File: config.mk
export PLATFORM = ihp-sg13g2
export DESIGN_NAME = buffet_filler_flat
export DESIGN_NICKNAME = d
export VERILOG_FILES = /design/src/rtl/buffet_pkg.sv /design/src/rtl/buffet_filler_if.sv /design/src/rtl/fifo.sv /design/src/rtl/buffet_filler.sv /design/src/flat_wrapper.sv
export SDC_FILE = /design/constraint.sdc
export NUM_CORES = 1
export LEC_CHECK = 0
export CORE_ASPECT_RATIO = 0.9
export CORE_UTILIZATION = 39
export CTS_BUF_LIST = sg13g2_buf_8
export DETAILED_ROUTE_END_ITERATION = 6
export DONT_BUFFER_PORTS = 1
export PLACE_DENSITY_LB_ADDON = 0.15
export SETUP_SLACK_MARGIN = 0.2
export SYNTH_ARGS = -nofsm -noshare
export SYNTH_HDL_FRONTEND = slang
export SYNTH_HIERARCHICAL = 1
export SYNTH_SLANG_ARGS = --single-unit
File: constraint.sdc
create_clock -name clk -period 1.84 [get_ports clk]
set_input_delay 0.184 -clock clk [delete_from_list [all_inputs] [get_ports clk]]
set_output_delay 0.184 -clock clk [all_outputs]
set_load 0.005 [all_outputs]
File: src/rtl/buffet_pkg.sv
// Shared definitions for the buffet filler.
// Contents: the FSM state encoding and helper functions that size the credit and
// in-flight counters from the block parameters.
package buffet_pkg;

  typedef enum logic [1:0] {
    IDLE  = 2'd0,
    RUN   = 2'd1,
    DRAIN = 2'd2
  } state_e;

  // One extra bit so a full buffet (SIZE == 2**IDX_WIDTH) still fits.
  function automatic int credit_width(input int idx_width);
    return idx_width + 1;
  endfunction

  // One extra bit so the counter can hold MAX_OUTSTANDING itself.
  function automatic int inflight_width(input int max_outstanding);
    return $clog2(max_outstanding) + 1;
  endfunction

endpackage

File: src/rtl/buffet_filler_if.sv
// Handshake bundle between the fill engine, its command source, the backing
// memory and the buffet push/credit ports.
//   master : fill-engine side (drives requests, pushes, cmd_ready, credit_ready)
//   slave  : environment side (command source, memory, buffet)
interface buffet_filler_if #(
  parameter int MEM_ADDR_WIDTH = 32,
  parameter int LEN_WIDTH      = 16,
  parameter int DATA_WIDTH     = 32,
  parameter int IDX_WIDTH      = 4
) ();
  logic [MEM_ADDR_WIDTH-1:0] cmd_addr_i;
  logic [LEN_WIDTH-1:0]      cmd_len_i;
  logic                      cmd_valid_i;
  logic                      cmd_ready_o;

  logic [MEM_ADDR_WIDTH-1:0] mem_req_addr_o;
  logic                      mem_req_valid_o;
  logic                      mem_req_ready_i;
  logic [DATA_WIDTH-1:0]     mem_resp_data_i;
  logic                      mem_resp_valid_i;
  logic                      mem_resp_ready_o;

  logic [DATA_WIDTH-1:0]     push_data;
  logic                      push_data_valid;
  logic                      push_data_ready;
  logic [IDX_WIDTH-1:0]      credit_out;
  logic                      credit_valid;
  logic                      credit_ready;

  modport master (
    input  cmd_addr_i, cmd_len_i, cmd_valid_i,
    output cmd_ready_o,
    output mem_req_addr_o, mem_req_valid_o,
    input  mem_req_ready_i,
    input  mem_resp_data_i, mem_resp_valid_i,
    output mem_resp_ready_o,
    output push_data, push_data_valid,
    input  push_data_ready,
    input  credit_out, credit_valid,
    output credit_ready
  );

  modport slave (
    output cmd_addr_i, cmd_len_i, cmd_valid_i,
    input  cmd_ready_o,
    input  mem_req_addr_o, mem_req_valid_o,
    output mem_req_ready_i,
    output mem_resp_data_i, mem_resp_valid_i,
    input  mem_resp_ready_o,
    input  push_data, push_data_valid,
    output push_data_ready,
    output credit_out, credit_valid,
    input  credit_ready
  );
endinterface

File: src/rtl/fifo.sv
// Synchronous FIFO with registered storage; read data comes straight from the
// head entry so it is stable while the reader stalls.
//   clk, reset_i              : clock, synchronous active-high reset
//   wr_data_i/valid_i/ready_o : write side, ready low when full
//   rd_data_o/valid_o/ready_i : read side, valid high when non-empty
// FIFO_DEPTH must be a power of 2 (pointers wrap naturally).
module fifo #(
  parameter int DATA_WIDTH = 32,
  parameter int FIFO_DEPTH = 4
) (
  input  logic                  clk,
  input  logic                  reset_i,
  input  logic [DATA_WIDTH-1:0] wr_data_i,
  input  logic                  wr_valid_i,
  output logic                  wr_ready_o,
  output logic [DATA_WIDTH-1:0] rd_data_o,
  output logic                  rd_valid_o,
  input  logic                  rd_ready_i
);
  localparam int AW = $clog2(FIFO_DEPTH);

  logic [DATA_WIDTH-1:0] mem_q [FIFO_DEPTH];
  logic [AW-1:0]         wptr_q, rptr_q;
  logic [AW:0]           cnt_q;
  logic                  wr, rd;

  assign wr_ready_o = (cnt_q != (AW+1)'(FIFO_DEPTH));
  assign rd_valid_o = (cnt_q != '0);
  assign rd_data_o  = mem_q[rptr_q];
  assign wr         = wr_valid_i && wr_ready_o;
  assign rd         = rd_valid_o && rd_ready_i;

  always_ff @(posedge clk) begin
    if (wr) mem_q[wptr_q] <= wr_data_i;
  end

  always_ff @(posedge clk) begin
    if (reset_i) begin
      wptr_q <= '0;
      rptr_q <= '0;
      cnt_q  <= '0;
    end else begin
      if (wr) wptr_q <= wptr_q + AW'(1);
      if (rd) rptr_q <= rptr_q + AW'(1);
      cnt_q <= cnt_q + (AW+1)'(wr) - (AW+1)'(rd);
    end
  end
endmodule

File: src/rtl/buffet_filler.sv
// Credit-gated fill engine: takes (addr, len) commands, reads len words from the
// backing memory in address order and pushes them into a buffet, spending one
// credit per word request and replenishing from the buffet's credit return.
//   clk, reset_i : clock, synchronous active-high reset
//   bus          : command, memory request/response, buffet push and credit ports
//   busy_o       : engine not idle
//   done_o       : one-cycle pulse when a command has fully completed
module buffet_filler
  import buffet_pkg::*;
#(
  parameter int IDX_WIDTH       = 4,
  parameter int DATA_WIDTH      = 32,
  parameter int SIZE            = 8,
  parameter int MEM_ADDR_WIDTH  = 32,
  parameter int LEN_WIDTH       = 16,
  parameter int MAX_OUTSTANDING = 4
) (
  input  logic              clk,
  input  logic              reset_i,
  buffet_filler_if.master   bus,
  output logic              busy_o,
  output logic              done_o
);
  localparam int CREDIT_WIDTH   = credit_width(IDX_WIDTH);
  localparam int INFLIGHT_WIDTH = inflight_width(MAX_OUTSTANDING);

  state_e                    state_q, state_d;
  logic [MEM_ADDR_WIDTH-1:0] addr_q, addr_d;
  logic [LEN_WIDTH-1:0]      rem_q, rem_d;
  logic [CREDIT_WIDTH-1:0]   credits_q, credits_d;
  logic [INFLIGHT_WIDTH-1:0] inflight_q, inflight_d;
  logic                      done_q, done_d;
  logic                      req_hs, push_hs;

  // Request valid depends on registered state only; credits can only grow and
  // in-flight can only shrink without a handshake, so it holds once raised.
  assign bus.mem_req_valid_o = (state_q == RUN) && (credits_q != '0) &&
                               (inflight_q < INFLIGHT_WIDTH'(MAX_OUTSTANDING));
  assign bus.mem_req_addr_o  = addr_q;
  assign bus.cmd_ready_o     = (state_q == IDLE);
  assign bus.credit_ready    = 1'b1;
  assign busy_o              = (state_q != IDLE);
  // done_q covers zero-length commands; the DRAIN term fires the cycle after
  // the last push and is a single cycle because DRAIN then leaves to IDLE.
  assign done_o              = done_q || ((state_q == DRAIN) && (inflight_q == '0));

  assign req_hs  = bus.mem_req_valid_o && bus.mem_req_ready_i;
  assign push_hs = bus.push_data_valid && bus.push_data_ready;

  // In-flight is capped at the FIFO depth, so mem_resp_ready_o never drops
  // while a response is still owed.
  fifo #(
    .DATA_WIDTH (DATA_WIDTH),
    .FIFO_DEPTH (MAX_OUTSTANDING)
  ) u_resp_fifo (
    .clk        (clk),
    .reset_i    (reset_i),
    .wr_data_i  (bus.mem_resp_data_i),
    .wr_valid_i (bus.mem_resp_valid_i),
    .wr_ready_o (bus.mem_resp_ready_o),
    .rd_data_o  (bus.push_data),
    .rd_valid_o (bus.push_data_valid),
    .rd_ready_i (bus.push_data_ready)
  );

  always_comb begin
    credits_d = credits_q - CREDIT_WIDTH'(req_hs) +
                (bus.credit_valid ? CREDIT_WIDTH'(bus.credit_out) : '0);
    inflight_d = inflight_q;
    case ({req_hs, push_hs})
      2'b10:   inflight_d = inflight_q + INFLIGHT_WIDTH'(1);
      2'b01:   inflight_d = inflight_q - INFLIGHT_WIDTH'(1);
      default: inflight_d = inflight_q;
    endcase
  end

  always_comb begin
    state_d = state_q;
    addr_d  = addr_q;
    rem_d   = rem_q;
    done_d  = 1'b0;
    case (state_q)
      IDLE: begin
        if (bus.cmd_valid_i) begin
          if (bus.cmd_len_i == '0) begin
            done_d = 1'b1;
          end else begin
            addr_d  = bus.cmd_addr_i;
            rem_d   = bus.cmd_len_i;
            state_d = RUN;
          end
        end
      end
      RUN: begin
        if (req_hs) begin
          addr_d = addr_q + MEM_ADDR_WIDTH'(1);
          rem_d  = rem_q - LEN_WIDTH'(1);
          if (rem_q == LEN_WIDTH'(1)) state_d = DRAIN;
        end
      end
      DRAIN: begin
        if (inflight_q == '0) state_d = IDLE;
      end
      default: state_d = IDLE;
    endcase
  end

  always_ff @(posedge clk) begin
    if (reset_i) begin
      state_q    <= IDLE;
      addr_q     <= '0;
      rem_q      <= '0;
      credits_q  <= CREDIT_WIDTH'(SIZE);
      inflight_q <= '0;
      done_q     <= 1'b0;
    end else begin
      state_q    <= state_d;
      addr_q     <= addr_d;
      rem_q      <= rem_d;
      credits_q  <= credits_d;
      inflight_q <= inflight_d;
      done_q     <= done_d;
    end
  end
endmodule

File: src/flat_wrapper.sv
// flat-port wrapper written by rule: the top's interface ports become plain ports
module buffet_filler_flat import buffet_pkg::*;
#(
  parameter int IDX_WIDTH       = 4,
  parameter int DATA_WIDTH      = 32,
  parameter int SIZE            = 8,
  parameter int MEM_ADDR_WIDTH  = 32,
  parameter int LEN_WIDTH       = 16,
  parameter int MAX_OUTSTANDING = 4
)
  (clk, reset_i, busy_o, done_o, bus_cmd_addr_i, bus_cmd_len_i, bus_cmd_valid_i, bus_cmd_ready_o, bus_mem_req_addr_o, bus_mem_req_valid_o, bus_mem_req_ready_i, bus_mem_resp_data_i, bus_mem_resp_valid_i, bus_mem_resp_ready_o, bus_push_data, bus_push_data_valid, bus_push_data_ready, bus_credit_out, bus_credit_valid, bus_credit_ready);
  buffet_filler_if #(.MEM_ADDR_WIDTH(MEM_ADDR_WIDTH), .LEN_WIDTH(LEN_WIDTH), .DATA_WIDTH(DATA_WIDTH), .IDX_WIDTH(IDX_WIDTH)) bus_i ();
  input  logic clk;
  input  logic reset_i;
  output logic busy_o;
  output logic done_o;
  input wire logic [$bits(bus_i.cmd_addr_i)-1:0] bus_cmd_addr_i;
  input wire logic [$bits(bus_i.cmd_len_i)-1:0] bus_cmd_len_i;
  input wire logic [$bits(bus_i.cmd_valid_i)-1:0] bus_cmd_valid_i;
  output wire logic [$bits(bus_i.cmd_ready_o)-1:0] bus_cmd_ready_o;
  output wire logic [$bits(bus_i.mem_req_addr_o)-1:0] bus_mem_req_addr_o;
  output wire logic [$bits(bus_i.mem_req_valid_o)-1:0] bus_mem_req_valid_o;
  input wire logic [$bits(bus_i.mem_req_ready_i)-1:0] bus_mem_req_ready_i;
  input wire logic [$bits(bus_i.mem_resp_data_i)-1:0] bus_mem_resp_data_i;
  input wire logic [$bits(bus_i.mem_resp_valid_i)-1:0] bus_mem_resp_valid_i;
  output wire logic [$bits(bus_i.mem_resp_ready_o)-1:0] bus_mem_resp_ready_o;
  output wire logic [$bits(bus_i.push_data)-1:0] bus_push_data;
  output wire logic [$bits(bus_i.push_data_valid)-1:0] bus_push_data_valid;
  input wire logic [$bits(bus_i.push_data_ready)-1:0] bus_push_data_ready;
  input wire logic [$bits(bus_i.credit_out)-1:0] bus_credit_out;
  input wire logic [$bits(bus_i.credit_valid)-1:0] bus_credit_valid;
  output wire logic [$bits(bus_i.credit_ready)-1:0] bus_credit_ready;
  assign bus_i.cmd_addr_i = bus_cmd_addr_i;
  assign bus_i.cmd_len_i = bus_cmd_len_i;
  assign bus_i.cmd_valid_i = bus_cmd_valid_i;
  assign bus_cmd_ready_o = bus_i.cmd_ready_o;
  assign bus_mem_req_addr_o = bus_i.mem_req_addr_o;
  assign bus_mem_req_valid_o = bus_i.mem_req_valid_o;
  assign bus_i.mem_req_ready_i = bus_mem_req_ready_i;
  assign bus_i.mem_resp_data_i = bus_mem_resp_data_i;
  assign bus_i.mem_resp_valid_i = bus_mem_resp_valid_i;
  assign bus_mem_resp_ready_o = bus_i.mem_resp_ready_o;
  assign bus_push_data = bus_i.push_data;
  assign bus_push_data_valid = bus_i.push_data_valid;
  assign bus_i.push_data_ready = bus_push_data_ready;
  assign bus_i.credit_out = bus_credit_out;
  assign bus_i.credit_valid = bus_credit_valid;
  assign bus_credit_ready = bus_i.credit_ready;
  buffet_filler #(.IDX_WIDTH(IDX_WIDTH), .DATA_WIDTH(DATA_WIDTH), .SIZE(SIZE), .MEM_ADDR_WIDTH(MEM_ADDR_WIDTH), .LEN_WIDTH(LEN_WIDTH), .MAX_OUTSTANDING(MAX_OUTSTANDING)) u_core (.clk(clk), .reset_i(reset_i), .bus(bus_i), .busy_o(busy_o), .done_o(done_o));
endmodule
## Yosys cells after proc, flatten, opt, wreduce, memory -nomap -nowiden

Memory sizes are Yosys's and may differ from the RTL's. A register that Yosys moved wholly into a read port is not among the register bits.
Cells that the tools add are included.

- Bits in registers: 66
- Bits in latches: 0
- Memory bits (writable): 128
- Bits in read-only memories: 0
- Bits of input ports: 91
- Output and inout bits: 71
- Logic and storage cells: 73
- Memories: 1

Memory list:

| memory | depth | bits a word | rd ports | clocked after Yosys merged registers in | write ports | line | source |
|---|---|---|---|---|---|---|---|
| u_core.u_resp_fifo.mem_q | 4 | 32 | 1 | 1 | 1 | fifo.sv:22 | `logic [DATA_WIDTH-1:0] mem_q [FIFO_DEPTH];` |

- Add/sub/neg operators: 10
- Multipliers: 0
- Divide/modulo/power cells: 0
- $lt $le $gt $ge: 1
- Eq/ne operators: 11
- Shift-type cells: 0
- Muxes and demuxes: 21
- Bitwise logic cells: 2
- Reductions and logical operators: 18

Operators by type and width:

| kind | count |
|---|---|
| 2-to-1 mux 32 bit | 3 |
| one-hot mux 32 bit (2 select lines) | 1 |
| 2-to-1 mux 16 bit | 3 |
| adder 32 x 1 -> 32 bit (second input constant) | 1 |
| one-hot mux 16 bit (2 select lines) | 1 |
| == test 16 x 1 -> 1 bit (second input constant) | 1 |
| zero test 16 bit | 1 |
| subtractor 16 x 1 -> 16 bit (second input constant) | 1 |
| 2-to-1 mux 2 bit | 7 |
| inequality test 2 bit (second input constant) | 4 |
| logical AND 1 bit | 6 |
| one-hot mux 2 bit (3 select lines) | 1 |
| one-hot mux 3 bit (2 select lines) | 1 |
| nonzero test 2 bit | 3 |
| adder 5 bit | 1 |
| AND reduction 5 bit | 1 |
| nonzero test 5 bit | 1 |
| subtractor 5 x 1 -> 5 bit | 1 |
| adder 2 x 1 -> 2 bit (second input constant) | 2 |
| == test 2 x 1 -> 1 bit (second input constant) | 2 |
| == test 2 bit (second input constant) | 2 |
| 2-to-1 mux 4 bit | 1 |
| AND reduction 4 bit | 1 |
| adder 3 x 1 -> 3 bit | 1 |
| 13 further kinds | 16 |

## Depth between registers and ports, before layout

Gate-level depths: netlist (run 1).

- Depth in word-level cells: 6
- Gate-level depth with buffers: 11
- Depth with buffers taken out: 6

## By module

Netlist (run 1), hierarchy kept.

Modules (own cells, without submodules):

| module | instances | cells each | area an instance (µm²) | seq. area each (µm²) |
|---|---|---|---|---|
| fifo | 1 | 371 | 11202.1 | 6711.5 |
| buffet_filler | 1 | 577 | 7850.0 | 2890.3 |

## Least setup slack after synthesis (run 1)

OpenSTA, ideal clock, no wires.

- Path kind: reg-to-reg
- From: register u_core.credits_q[1]
- To: register u_core.credits_q[3]
- Setup time: 122 ps
- Arrival time: 1197 ps
- Required time: 1718 ps
- Path slack: 521 ps
- Stages on the path, launching flop included: 9
- Buffers on the path: 2
- Period minus slack after synthesis: 1319 ps
- Path through: dfrbpq_1 > buf_8 > or2_1 > or4_1 > buf_4 > a221oi_1 > o21ai_1 > o21ai_1 > mux2_1

- Word-level cells in the longest chain between the ends: 6

RTL lines:

| what | line | source |
|---|---|---|
| start: declaration | buffet_filler.sv:30 | `logic [CREDIT_WIDTH-1:0] credits_q, credits_d;` |
| start signal: assignment | buffet_filler.sv:113 | `credits_q <= CREDIT_WIDTH'(SIZE);` |
| start signal: assignment | buffet_filler.sv:120 | `credits_q <= credits_d;` |
| nonzero test 5 bit | buffet_filler.sv:37 | `assign bus.mem_req_valid_o = (state_q == RUN) && (credits_q != '0) &&` |
| logical AND 1 bit (2 in a row) | buffet_filler.sv:37 |  |
| logical AND 1 bit | buffet_filler.sv:47 | `assign req_hs = bus.mem_req_valid_o && bus.mem_req_ready_i;` |
| subtractor 5 x 1 -> 5 bit (*) | buffet_filler.sv:67 | `credits_d = credits_q - CREDIT_WIDTH'(req_hs) +` |
| adder 5 bit (*) | buffet_filler.sv:67 |  |

Every way passes the cells marked *; elsewhere a longest branch is shown, timed or not.
A chain may end at the register's enable or synchronous reset.

## Worst setup path in the final report (run 1)

- From: register u_core.credits_q[2]
- To: register u_core.credits_q[3]

Same word-level chain as after synthesis.

==> results of run 1 <==
[through the flow]
stage / instances / instance area [um2] / setup WS (ns)
finish: 1242 / 22100 / 0.298
global route: 1242 / 22100 / 0.204
CTS: 1236 / 22000 / 0.218
detailed placement: 1144 / 20300 / 0.0530
global placement: 1144 / 20300 / 0.0901
floorplan: 1143 / 20500 / 0.521
[state kept, by name, summed over array words and instances, names as in the netlist, named ones only]
name	cells
u_core/u_resp_fifo/mem_q	128
u_core/bus.mem_req_addr_o	32
u_core/rem_q	16
u_core/credits_q	5
u_core/inflight_q	3
u_core/u_resp_fifo/cnt_q	3
u_core/state_q	2
u_core/u_resp_fifo/rptr_q	2
u_core/u_resp_fifo/wptr_q	2
u_core/done_q	1
[final cells by class]
class	instances	area, um2
clock buffers	49	1160
clock inverters	4	21.8
fillers	2804	26200
inverters	36	196
multi-input cells	632	8260
flip-flops and latches	196	9600
tie cells	197	1430
repair buffers	128	1480
[placed cells by master (no fill, tap or decap), drive strengths merged, types with 8 or more instances in the layout]
cell and n:
a22oi 25, tiehi 197, mux4 32, nand2b 15
inv 40, nor2 55, nand3 16, nor3 43
nand4 11, mux2 137, a21oi 57, xnor2 12
dlygate4sd3 36, dfrbpq 196, a221oi 14, o21ai 70
nor4 22, buf 141, or2 17, nand2 36
nor2b 16, and2 20, a21o 8
[critical path, delay by kind of cell, from the launching register on]
family                 cells  cell delay, ns
DFF                        1            0.23
AOI/OAI and AO/OA          3            0.53
muxes                      1            0.18
and+or+nand+nor            2            0.38
buffers and inverters      1            0.11
[final timing paths]
check / from / end / slack, ns
worst max-delay path: u_core/credits_q[2] / u_core/credits_q[3] / 0.30
worst min register to register: u_core/rem_q[15] / u_core/rem_q[15] / 0.30
worst min-delay path: reset_i / u_core/bus.mem_req_addr_o[26] / -0.04
worst max register to register: u_core/credits_q[2] / u_core/credits_q[3] / 0.30
[cells by family after synthesis]
| kind of cell | after synthesis | synth area share, % |
|---|---|---|
| AO/OA/AOI/OAI | 174 | 9.07 |
| XOR/XNOR | 16 | 1.22 |
| buffers and inverters | 118 | 6.27 |
| flip-flops | 196 | 50.4 |
| multiplexers | 169 | 19.5 |
| other | 2 | 0.0762 |
| AND/OR/NAND/NOR | 273 | 13.5 |
[where the power goes]
group,switching [mW],internal [mW]
sequential,0.396,7.06
combinational,0.710,0.967
clock,1.27,1.96
total,2.37,9.99
[repair_timing]
item,CTS,global route
setup buffers,3,5
hold buffers,36,0
setup endpoints to repair,2,43
endpoints found under the hold margin,140,0
pin swaps,1,4
gates resized for setup,0,9
[per-layer routing]
metal	vias up	wire (um)	track usage, %
Metal1	3984	-	-
Metal2	3512	19200	17.5
Metal3	85	17800	13.0
Metal4	0	547	0.0405
Metal5	-	0	0
==> flow_metrics.py, run 1 <==
metrics = {
    "cells_and_area": {
        "n_antenna_cell": 0,
        "final_layout_size_suffix_gt1_share_pct": 8.21,
        "fin_nets": 1331,
        "fin_util_pct": 45.8,
        "synthToLayoutAreaGrowth_pct": 16.2,
    },
    "floorplanning": {
        "taps": 0,
        "io_pins": 162,
        "dieArea_um2": 65600,
        "die_height_um": 245,
        "row_count": 55,
        "start_util_pct": 39.4,
        "core_area_um2": 48300,
        "die_x_um": 268,
    },
    "routing": {
        "drt_iter0_markers": 363,
        "routed_via_density": 6.10,
        "drc": 0,
        "routedWlPerCell_um": 30.2,
        "drtPass1Iterations": 4,
        "vias": 7581,
        "drt_wl_total_mm": 37.5,
        "antenna_left": 0,
    },
    "synthesis": {
        "synth.avg_cell_area_um2": 20.1,
        "yosysSeqAreaShare_pct": 50.4,
        "yosys.area.top_type": "dfrbpq_1",
        "yosysMostFrequentCell": "dfrbpq_1",
        "syn_inst": 948,
        "ys_types": 37,
        "yosys_warnings": 5,
        "synth_flop_cell": "dfrbpq_1",
        "syn_area_um2": 19100,
        "synth_area_leaders": "dfrbpq_1 (50%), mux2_1 (13%), mux4_1 (6.4%)",
        "synth_top_area_share_pct": 50.4,
        "yosys_register_bits": 196,
        "synth_common_cells": "dfrbpq_1 (196), mux2_1 (133), o21ai_1 (70)",
    },
    "grt": {
        "grt_first_pass_wirelength_mm": 57.2,
        "grt_overflow": 0,
        "antenna_found_initial": 0,
        "grt_pass1_vias": 8050,
        "grt_max_degree": 49,
        "groute.usage.overall_pct": 7.53,
    },
    "power_and_ir_drop": {
        "cellLeakagePower_nw": 1760,
        "vdd_drop_max_mv": 7.23,
        "power_mw": 12.4,
        "powerDensity_nw_per_um2": 558,
    },
    "cts": {
        "clock_sinks": 196,
        "cts_made_buffers": 49,
        "cts_tree": "built",
        "clockBufferDepth": 3,
        "clock_latency_ns": 0.31,
        "path_clk_slew_ns": 0.03,
        "clock-root-buffer": "buf_8",
        "htreeDepth": 5,
    },
    "timing": {
        "timing.final.crit_share_pct": 83.8,
        "period_minus_slack_ns": 1.54,
        "fmax_ghz": 0.649,
        "finalHoldWorstSlack_ns": -0.0404,
        "rsz0062_at_grt": "false",
        "hold_viol_final": 39,
        "worst_slew_margin_rel_pct": 74.4,
        "fin_worst_skew_ns": 0.0121,
        "setup_tns_ns": 0,
        "finalMaxSlewViolations": 0,
        "worst_slew_pin_slew_ns": 0.641,
        "setup_viol": 0,
        "drv_fanout": 1,
    },
    "worst_setup_path": {
        "start_kind": "register",
        "reg2regPathDepth": 7,
        "worstSetupPathType": "reg -> reg",
        "required_ns": 2.03,
        "slowest_delay_ns": 0.23,
        "crit_chain": "or2_1 > or4_1 > buf_4 > a221oi_1 > o21ai_1 > o21ai_1 > mux2_1",
        "path_max_fanout": 6,
        "cp.arrival_ns": 1.73,
        "cp_common_cell": "o21ai_1",
        "critPathSlowestCell": "dfrbpq_1",
        "endpoint_kind": "register",
    },
    "placement": {
        "globalplace.congestion": 0.521,
        "io_buffers": 0,
        "hpwl_mm": 27.7,
    },
    "status": {
        "status": "complete, but fails checks",
        "violations": "negative hold slack, max-fanout violations",
    },
    "min_path": {
        "whs_path_depth": 1,
        "min_path_type": "in -> reg",
    },
    "run": {
        "drv_cap": 0,
    },
}
Power figures use the tool's default switching activity.
==> inputs of run 2 (changes only) <==
- clock period: 1.84 -> 1.4 ns (I/O delays scaled with it)
==> run 2 against run 1 <==
Effect of this change:
- the run ends with max-fanout violations unresolved
- clock skew is 0.0042 ns higher
- clock power rose by 31%
- final cell count rose by 10%
- flip-flop and latch count did not move
- worst hold slack better by 0.045 ns
- total power grew 36%
- combinational power increased by 66%
- critical endpoint is now u_core/bus.mem_req_addr_o[24]
- largest power group unchanged
==> flow_metrics.py, run 2 (synthesis results as in run 1) <==
metrics = {
    "timing": {
        "worst_slew_pin_slew_ns": 0.389,
        "timing.final.crit_share_pct": 99.4,
        "finalMaxSlewViolations": 0,
        "timing.final.ws_setup_ns": 0.00874,
        "worst_slew_margin_rel_pct": 84.5,
        "period_minus_slack_ns": 1.39,
        "fmax_ghz": 0.719,
        "hold_viol_final": 0,
        "finalHoldWorstSlack_ns": 0.00488,
        "drv_fanout": 2,
        "setup_viol": 0,
        "fin_worst_skew_ns": 0.0164,
        "rsz0062_at_grt": "true",
    },
    "floorplanning": {
        "die_x_um": 268,
        "taps": 0,
        "dieArea_um2": 65600,
        "start_util_pct": 39.4,
        "io_pins": 162,
        "row_count": 55,
        "core_area_um2": 48300,
        "die_height_um": 245,
    },
    "routing": {
        "drt_wl_total_mm": 40.7,
        "drt_iter0_markers": 338,
        "routed_via_density": 5.98,
        "vias": 8196,
        "drtPass1Iterations": 4,
        "antenna_left": 0,
        "drc": 0,
        "routedWlPerCell_um": 29.7,
    },
    "placement": {
        "place_ws_ns": -0.133,
        "hpwl_mm": 29.6,
        "globalplace.congestion": 0.509,
        "io_buffers": 0,
    },
    "run": {
        "drv_cap": 0,
    },
    "worst_setup_path": {
        "required_ns": 1.57,
        "cp.arrival_ns": 1.56,
        "path_max_fanout": 3,
        "worstSetupPathType": "reg -> reg",
        "endpoint_kind": "register",
        "start_kind": "register",
    },
    "grt": {
        "antenna_found_initial": 0,
        "grt_pass1_vias": 8633,
        "grt_first_pass_wirelength_mm": 60.2,
        "groute.usage.overall_pct": 7.91,
        "grt_overflow": 0,
        "grt_max_degree": 59,
    },
    "cts": {
        "path_clk_slew_ns": 0.03,
        "clockBufferDepth": 3,
        "cts_tree": "built",
        "htreeDepth": 5,
        "cts_made_buffers": 49,
        "clock_latency_ns": 0.31,
        "clock-root-buffer": "buf_8",
        "clock_sinks": 196,
    },
    "cells_and_area": {
        "largest_register_ffs": 128,
        "final_layout_size_suffix_gt1_share_pct": 16.9,
        "fin_util_pct": 50.4,
        "regArea_um2": 9630,
        "mostFrequentLayoutCells": "tiehi (197), dfrbpq_1 (183), mux2_1 (133)",
        "layout_commonest_cell": "tiehi",
        "multiInputGateArea_um2": 8510,
        "synthToLayoutAreaGrowth_pct": 27.7,
        "fin_nets": 1458,
        "n_antenna_cell": 0,
        "top_register": "u_core/u_resp_fifo/mem_q",
        "fillers": 2729,
    },
    "status": {
        "violations": "max-fanout violations",
        "status": "complete, but fails checks",
    },
    "power_and_ir_drop": {
        "vdd_drop_max_mv": 5.84,
        "powerDensity_nw_per_um2": 689,
        "cellLeakagePower_nw": 1660,
    },
    "min_path": {
        "min_path_type": "in -> reg",
    },
}
[run 2: changes by cell type in the layout (fill, tap and decap cells not counted), sizes merged]
cell         change
buf            +112
inv              +1
dlygate4sd3     +15
[run 2: path summary, 6_finish.rpt]
path,from,to,slack [ns],depth (start not counted)
max reg2reg,u_core/bus.mem_req_addr_o[11],u_core/bus.mem_req_addr_o[24],0.009,9
min,bus_cmd_addr_i[1],u_core/bus.mem_req_addr_o[1],0.005,2
min reg2reg,u_core/bus.mem_req_addr_o[23],u_core/bus.mem_req_addr_o[23],0.31,2
max,u_core/bus.mem_req_addr_o[11],u_core/bus.mem_req_addr_o[24],0.009,9
[run 2: per-layer routing]
layer | wire [um] | vias up | global-route usage (%) | part of all wire [%]
Metal1 | - | 4251 | - | -
Metal2 | 20900 | 3813 | 18.4 | 51
Metal3 | 19100 | 132 | 13.6 | 47
Metal4 | 653 | 0 | 0.121 | 1.6
Metal5 | 0 | - | 0 | 0
[run 2: final cells by class]
cell class | instances | share of cell area (%)
multi-input cells | 632 | 35.0
inverters | 36 | 0.805
flip-flops and latches | 196 | 39.5
clock buffers | 49 | 4.75
repair buffers | 255 | 13.9
clock inverters | 5 | 0.112
tie cells | 197 | 5.87
[run 2: stage by stage]
stage | setup TNS [ns] | instances | total power [mW] | cell area, um2
after floorplan | 0 | 1143 | 11.5 | 20600
after global placement | -1.65 | 1203 | 12.1 | 20800
after global routing | -1.03 | 1370 | 17.5 | 24300
after detailed placement | -2.45 | 1203 | 12.1 | 20800
final | 0 | 1370 | 16.8 | 24300
after CTS | 0 | 1330 | 16.6 | 23300
[run 2: worst max-delay path: stages, from the launching register on]
cell	delay, ns
dfrbpq_1	0.18
nand4_1	0.12
buf_2	0.11
or2_1	0.13
buf_2	0.10
or4_1	0.24
buf_1	0.09
o21ai_1	0.08
nand2_1	0.06
a221oi_1	0.13
[run 2: power by group]
group	total, mW	internal [mW]	switching [mW]
clock	4.22	2.58	1.64
combinational	2.79	1.63	1.16
sequential	9.75	9.29	0.463
[run 2: repair_timing]
item | 4_1_cts | 5_1_grt
setup endpoints to repair | 157 | 129
pin swaps | 30 | 88
resized for setup | 57 | 87
setup buffers | 30 | 31
hold buffers | 43 | 10
endpoints found under the hold margin | 183 | 48
==> inputs of run 3 (changes only) <==
- REMOVE_ABC_BUFFERS: unset -> 1
==> run 3 against run 2 <==
Effect of this change:
- the flow still finishes with violations (max-fanout violations)
- final cell count decreased by 1.2%
- first-iteration DRC count increased by 7.7%
- non-clock buffer count decreased by 15
- worst setup slack improved by 0.056 ns
- die area unchanged
- flip-flop and latch count unchanged
- final area decreased by 1.0%
- worst hold slack about the same
- maximum frequency increased by 4.2%
- critical endpoint is now u_core/bus.mem_req_addr_o[1]
- largest power group unchanged
==> flow_metrics.py, run 3 (synthesis results as in run 1) <==
metrics = {
    "status": {
        "status": "complete, but fails checks",
        "violations": "max-fanout violations",
    },
    "grt": {
        "grt_max_degree": 59,
        "grt_pass1_vias": 8602,
        "grt_first_pass_wirelength_mm": 60.1,
        "grt_overflow": 0,
        "antenna_found_initial": 0,
        "groute.usage.overall_pct": 7.88,
    },
    "cells_and_area": {
        "largest_register_ffs": 128,
        "mostFrequentLayoutCells": "tiehi (197), dfrbpq_1 (185), mux2_1 (133)",
        "synthToLayoutAreaGrowth_pct": 26.5,
        "finalNonFillerCells": 1354,
        "final_layout_size_suffix_gt1_share_pct": 15.5,
        "layout_commonest_cell": "tiehi",
        "top_register": "u_core/u_resp_fifo/mem_q",
        "n_antenna_cell": 0,
        "fillers": 2692,
        "final_area_um2": 24100,
        "fin_nets": 1443,
    },
    "worst_setup_path": {
        "start_kind": "register",
        "required_ns": 1.57,
        "rrSetupSlack_ns": 0.06,
        "worstSetupPathType": "reg -> reg",
        "cp.arrival_ns": 1.51,
        "path_max_fanout": 7,
        "endpoint_kind": "register",
    },
    "floorplanning": {
        "start_util_pct": 39.4,
        "die_x_um": 268,
        "die_height_um": 245,
        "taps": 0,
        "row_count": 55,
        "core_area_um2": 48300,
        "dieArea_um2": 65600,
        "io_pins": 162,
    },
    "routing": {
        "vias": 8074,
        "drc": 0,
        "routed_via_density": 5.96,
        "antenna_left": 0,
        "routedWlPerCell_um": 29.5,
        "metal3_length_mm": 18.7,
        "drtPass1Iterations": 4,
        "drt-metal2-wl_mm": 20.5,
        "wl_metal4_um": 720,
        "drt_wl_total_mm": 40.0,
        "drt_iter0_markers": 364,
    },
    "timing": {
        "setup_viol": 0,
        "hold_viol_final": 0,
        "drv_fanout": 3,
        "finalMaxSlewViolations": 0,
        "rsz0062_at_grt": "true",
        "period_minus_slack_ns": 1.34,
        "fin_worst_skew_ns": 0.00811,
        "worst_slew_margin_rel_pct": 85.0,
        "timing.final.crit_share_pct": 95.4,
        "fmax_ghz": 0.749,
        "setup_tns_ns": 0,
        "worst_slew_pin_slew_ns": 0.375,
    },
    "cts": {
        "htreeDepth": 5,
        "clock-root-buffer": "buf_8",
        "cts_tree": "built",
        "clock_latency_ns": 0.31,
        "path_clk_slew_ns": 0.03,
        "clockBufferDepth": 3,
        "clock_sinks": 196,
        "cts_made_buffers": 49,
    },
    "run": {
        "drv_cap": 0,
    },
    "placement": {
        "hpwl_mm": 29.3,
        "dpl_cell_area_um2": 20700,
        "dp.cells": 1197,
        "io_buffers": 0,
        "globalplace.congestion": 0.548,
    },
    "min_path": {
        "min_path_type": "in -> reg",
    },
    "power_and_ir_drop": {
        "seqPwrFrac_pct": 58.3,
        "p_clk_share_pct": 25.3,
        "power_mw": 16.7,
        "vdd_drop_max_mv": 7.90,
        "intPower_mw": 13.5,
        "cellLeakagePower_nw": 1680,
        "switchingPower_mw": 3.24,
        "swShare_pct": 19.4,
        "comb_power_share_pct": 16.4,
        "powerDensity_nw_per_um2": 694,
    },
}
[run 3: cell types whose count changed in the layout (fill, tap and decap cells not counted), moves of 3 or more]
cell and delta:
buf_8 -12, nor2_1 +7, nor2_2 -7, nor3_1 +7, nor3_2 -7, buf_1 -6
buf_16 +3
[run 3: cell type report]
cell class | instances | area, um2 | share of cell area [%]
clock buffers | 49 | 1160 | 4.80
clock inverters | 4 | 21.8 | 0.0904
inverters | 36 | 196 | 0.813
multi-input cells | 632 | 8460 | 35.1
flip-flops and latches | 196 | 9620 | 39.9
tie cells | 197 | 1430 | 5.93
repair buffers | 240 | 3210 | 13.3
[run 3: worst max-delay path, stage by stage (launching register included)]
cell,delay (ns)
dfrbpq_1,0.18
or2_1,0.11
or4_1,0.21
buf_4,0.11
a22oi_1,0.13
buf_8,0.15
buf_16,0.09
buf_16,0.07
a22oi_1,0.07
a21oi_1,0.09
[run 3: power by group through the flow]
stage	registers (mW)	logic, mW	clock network (mW)
2_1_floorplan	9.72	1.68	0
3_3_place_gp	9.81	2.29	0
3_5_place_dp	9.82	2.30	0
4_1_cts	9.76	2.60	4.32
5_1_grt	9.85	3.02	4.55
6_report	9.75	2.74	4.23
[run 3: routing by layer]
layer	up-vias	share of wire [%]	track usage (%)
Metal1	4217	-	-
Metal4	2	1.8	0
Metal5	-	0.015	0
Metal2	3749	51	18.4
Metal3	106	47	13.6
[run 3: metrics by stage]
step / util (%) / hold WS (ns) / setup WS, ns
global route: 49.9 / -0.00227 / -0.0148
global placement: 42.9 / 0.216 / 0.0393
CTS: 48.3 / -0.129 / 0.100
detailed placement: 42.9 / 0.218 / 0.0104
floorplan: - / 0.193 / -1.51
finish: 49.9 / 0.00518 / 0.0650
[run 3: timing repair]
action,in CTS,in global routing
setup buffers,35,17
pin swaps,66,30
gates resized for setup,80,56
hold buffers,38,15
endpoints found under the setup margin,163,194
hold endpoints to repair,184,44
[run 3: path summary, 6_finish.rpt]
path	cells after the start	from	to
hold / removal	2	bus_cmd_addr_i[12]	u_core/bus.mem_req_addr_o[12]
setup / recovery	9	u_core/credits_q[1]	u_core/bus.mem_req_addr_o[1]
hold reg to reg	1	u_core/u_resp_fifo/mem_q[3][7]	u_core/u_resp_fifo/mem_q[3][7]
setup reg to reg	9	u_core/credits_q[1]	u_core/bus.mem_req_addr_o[1]
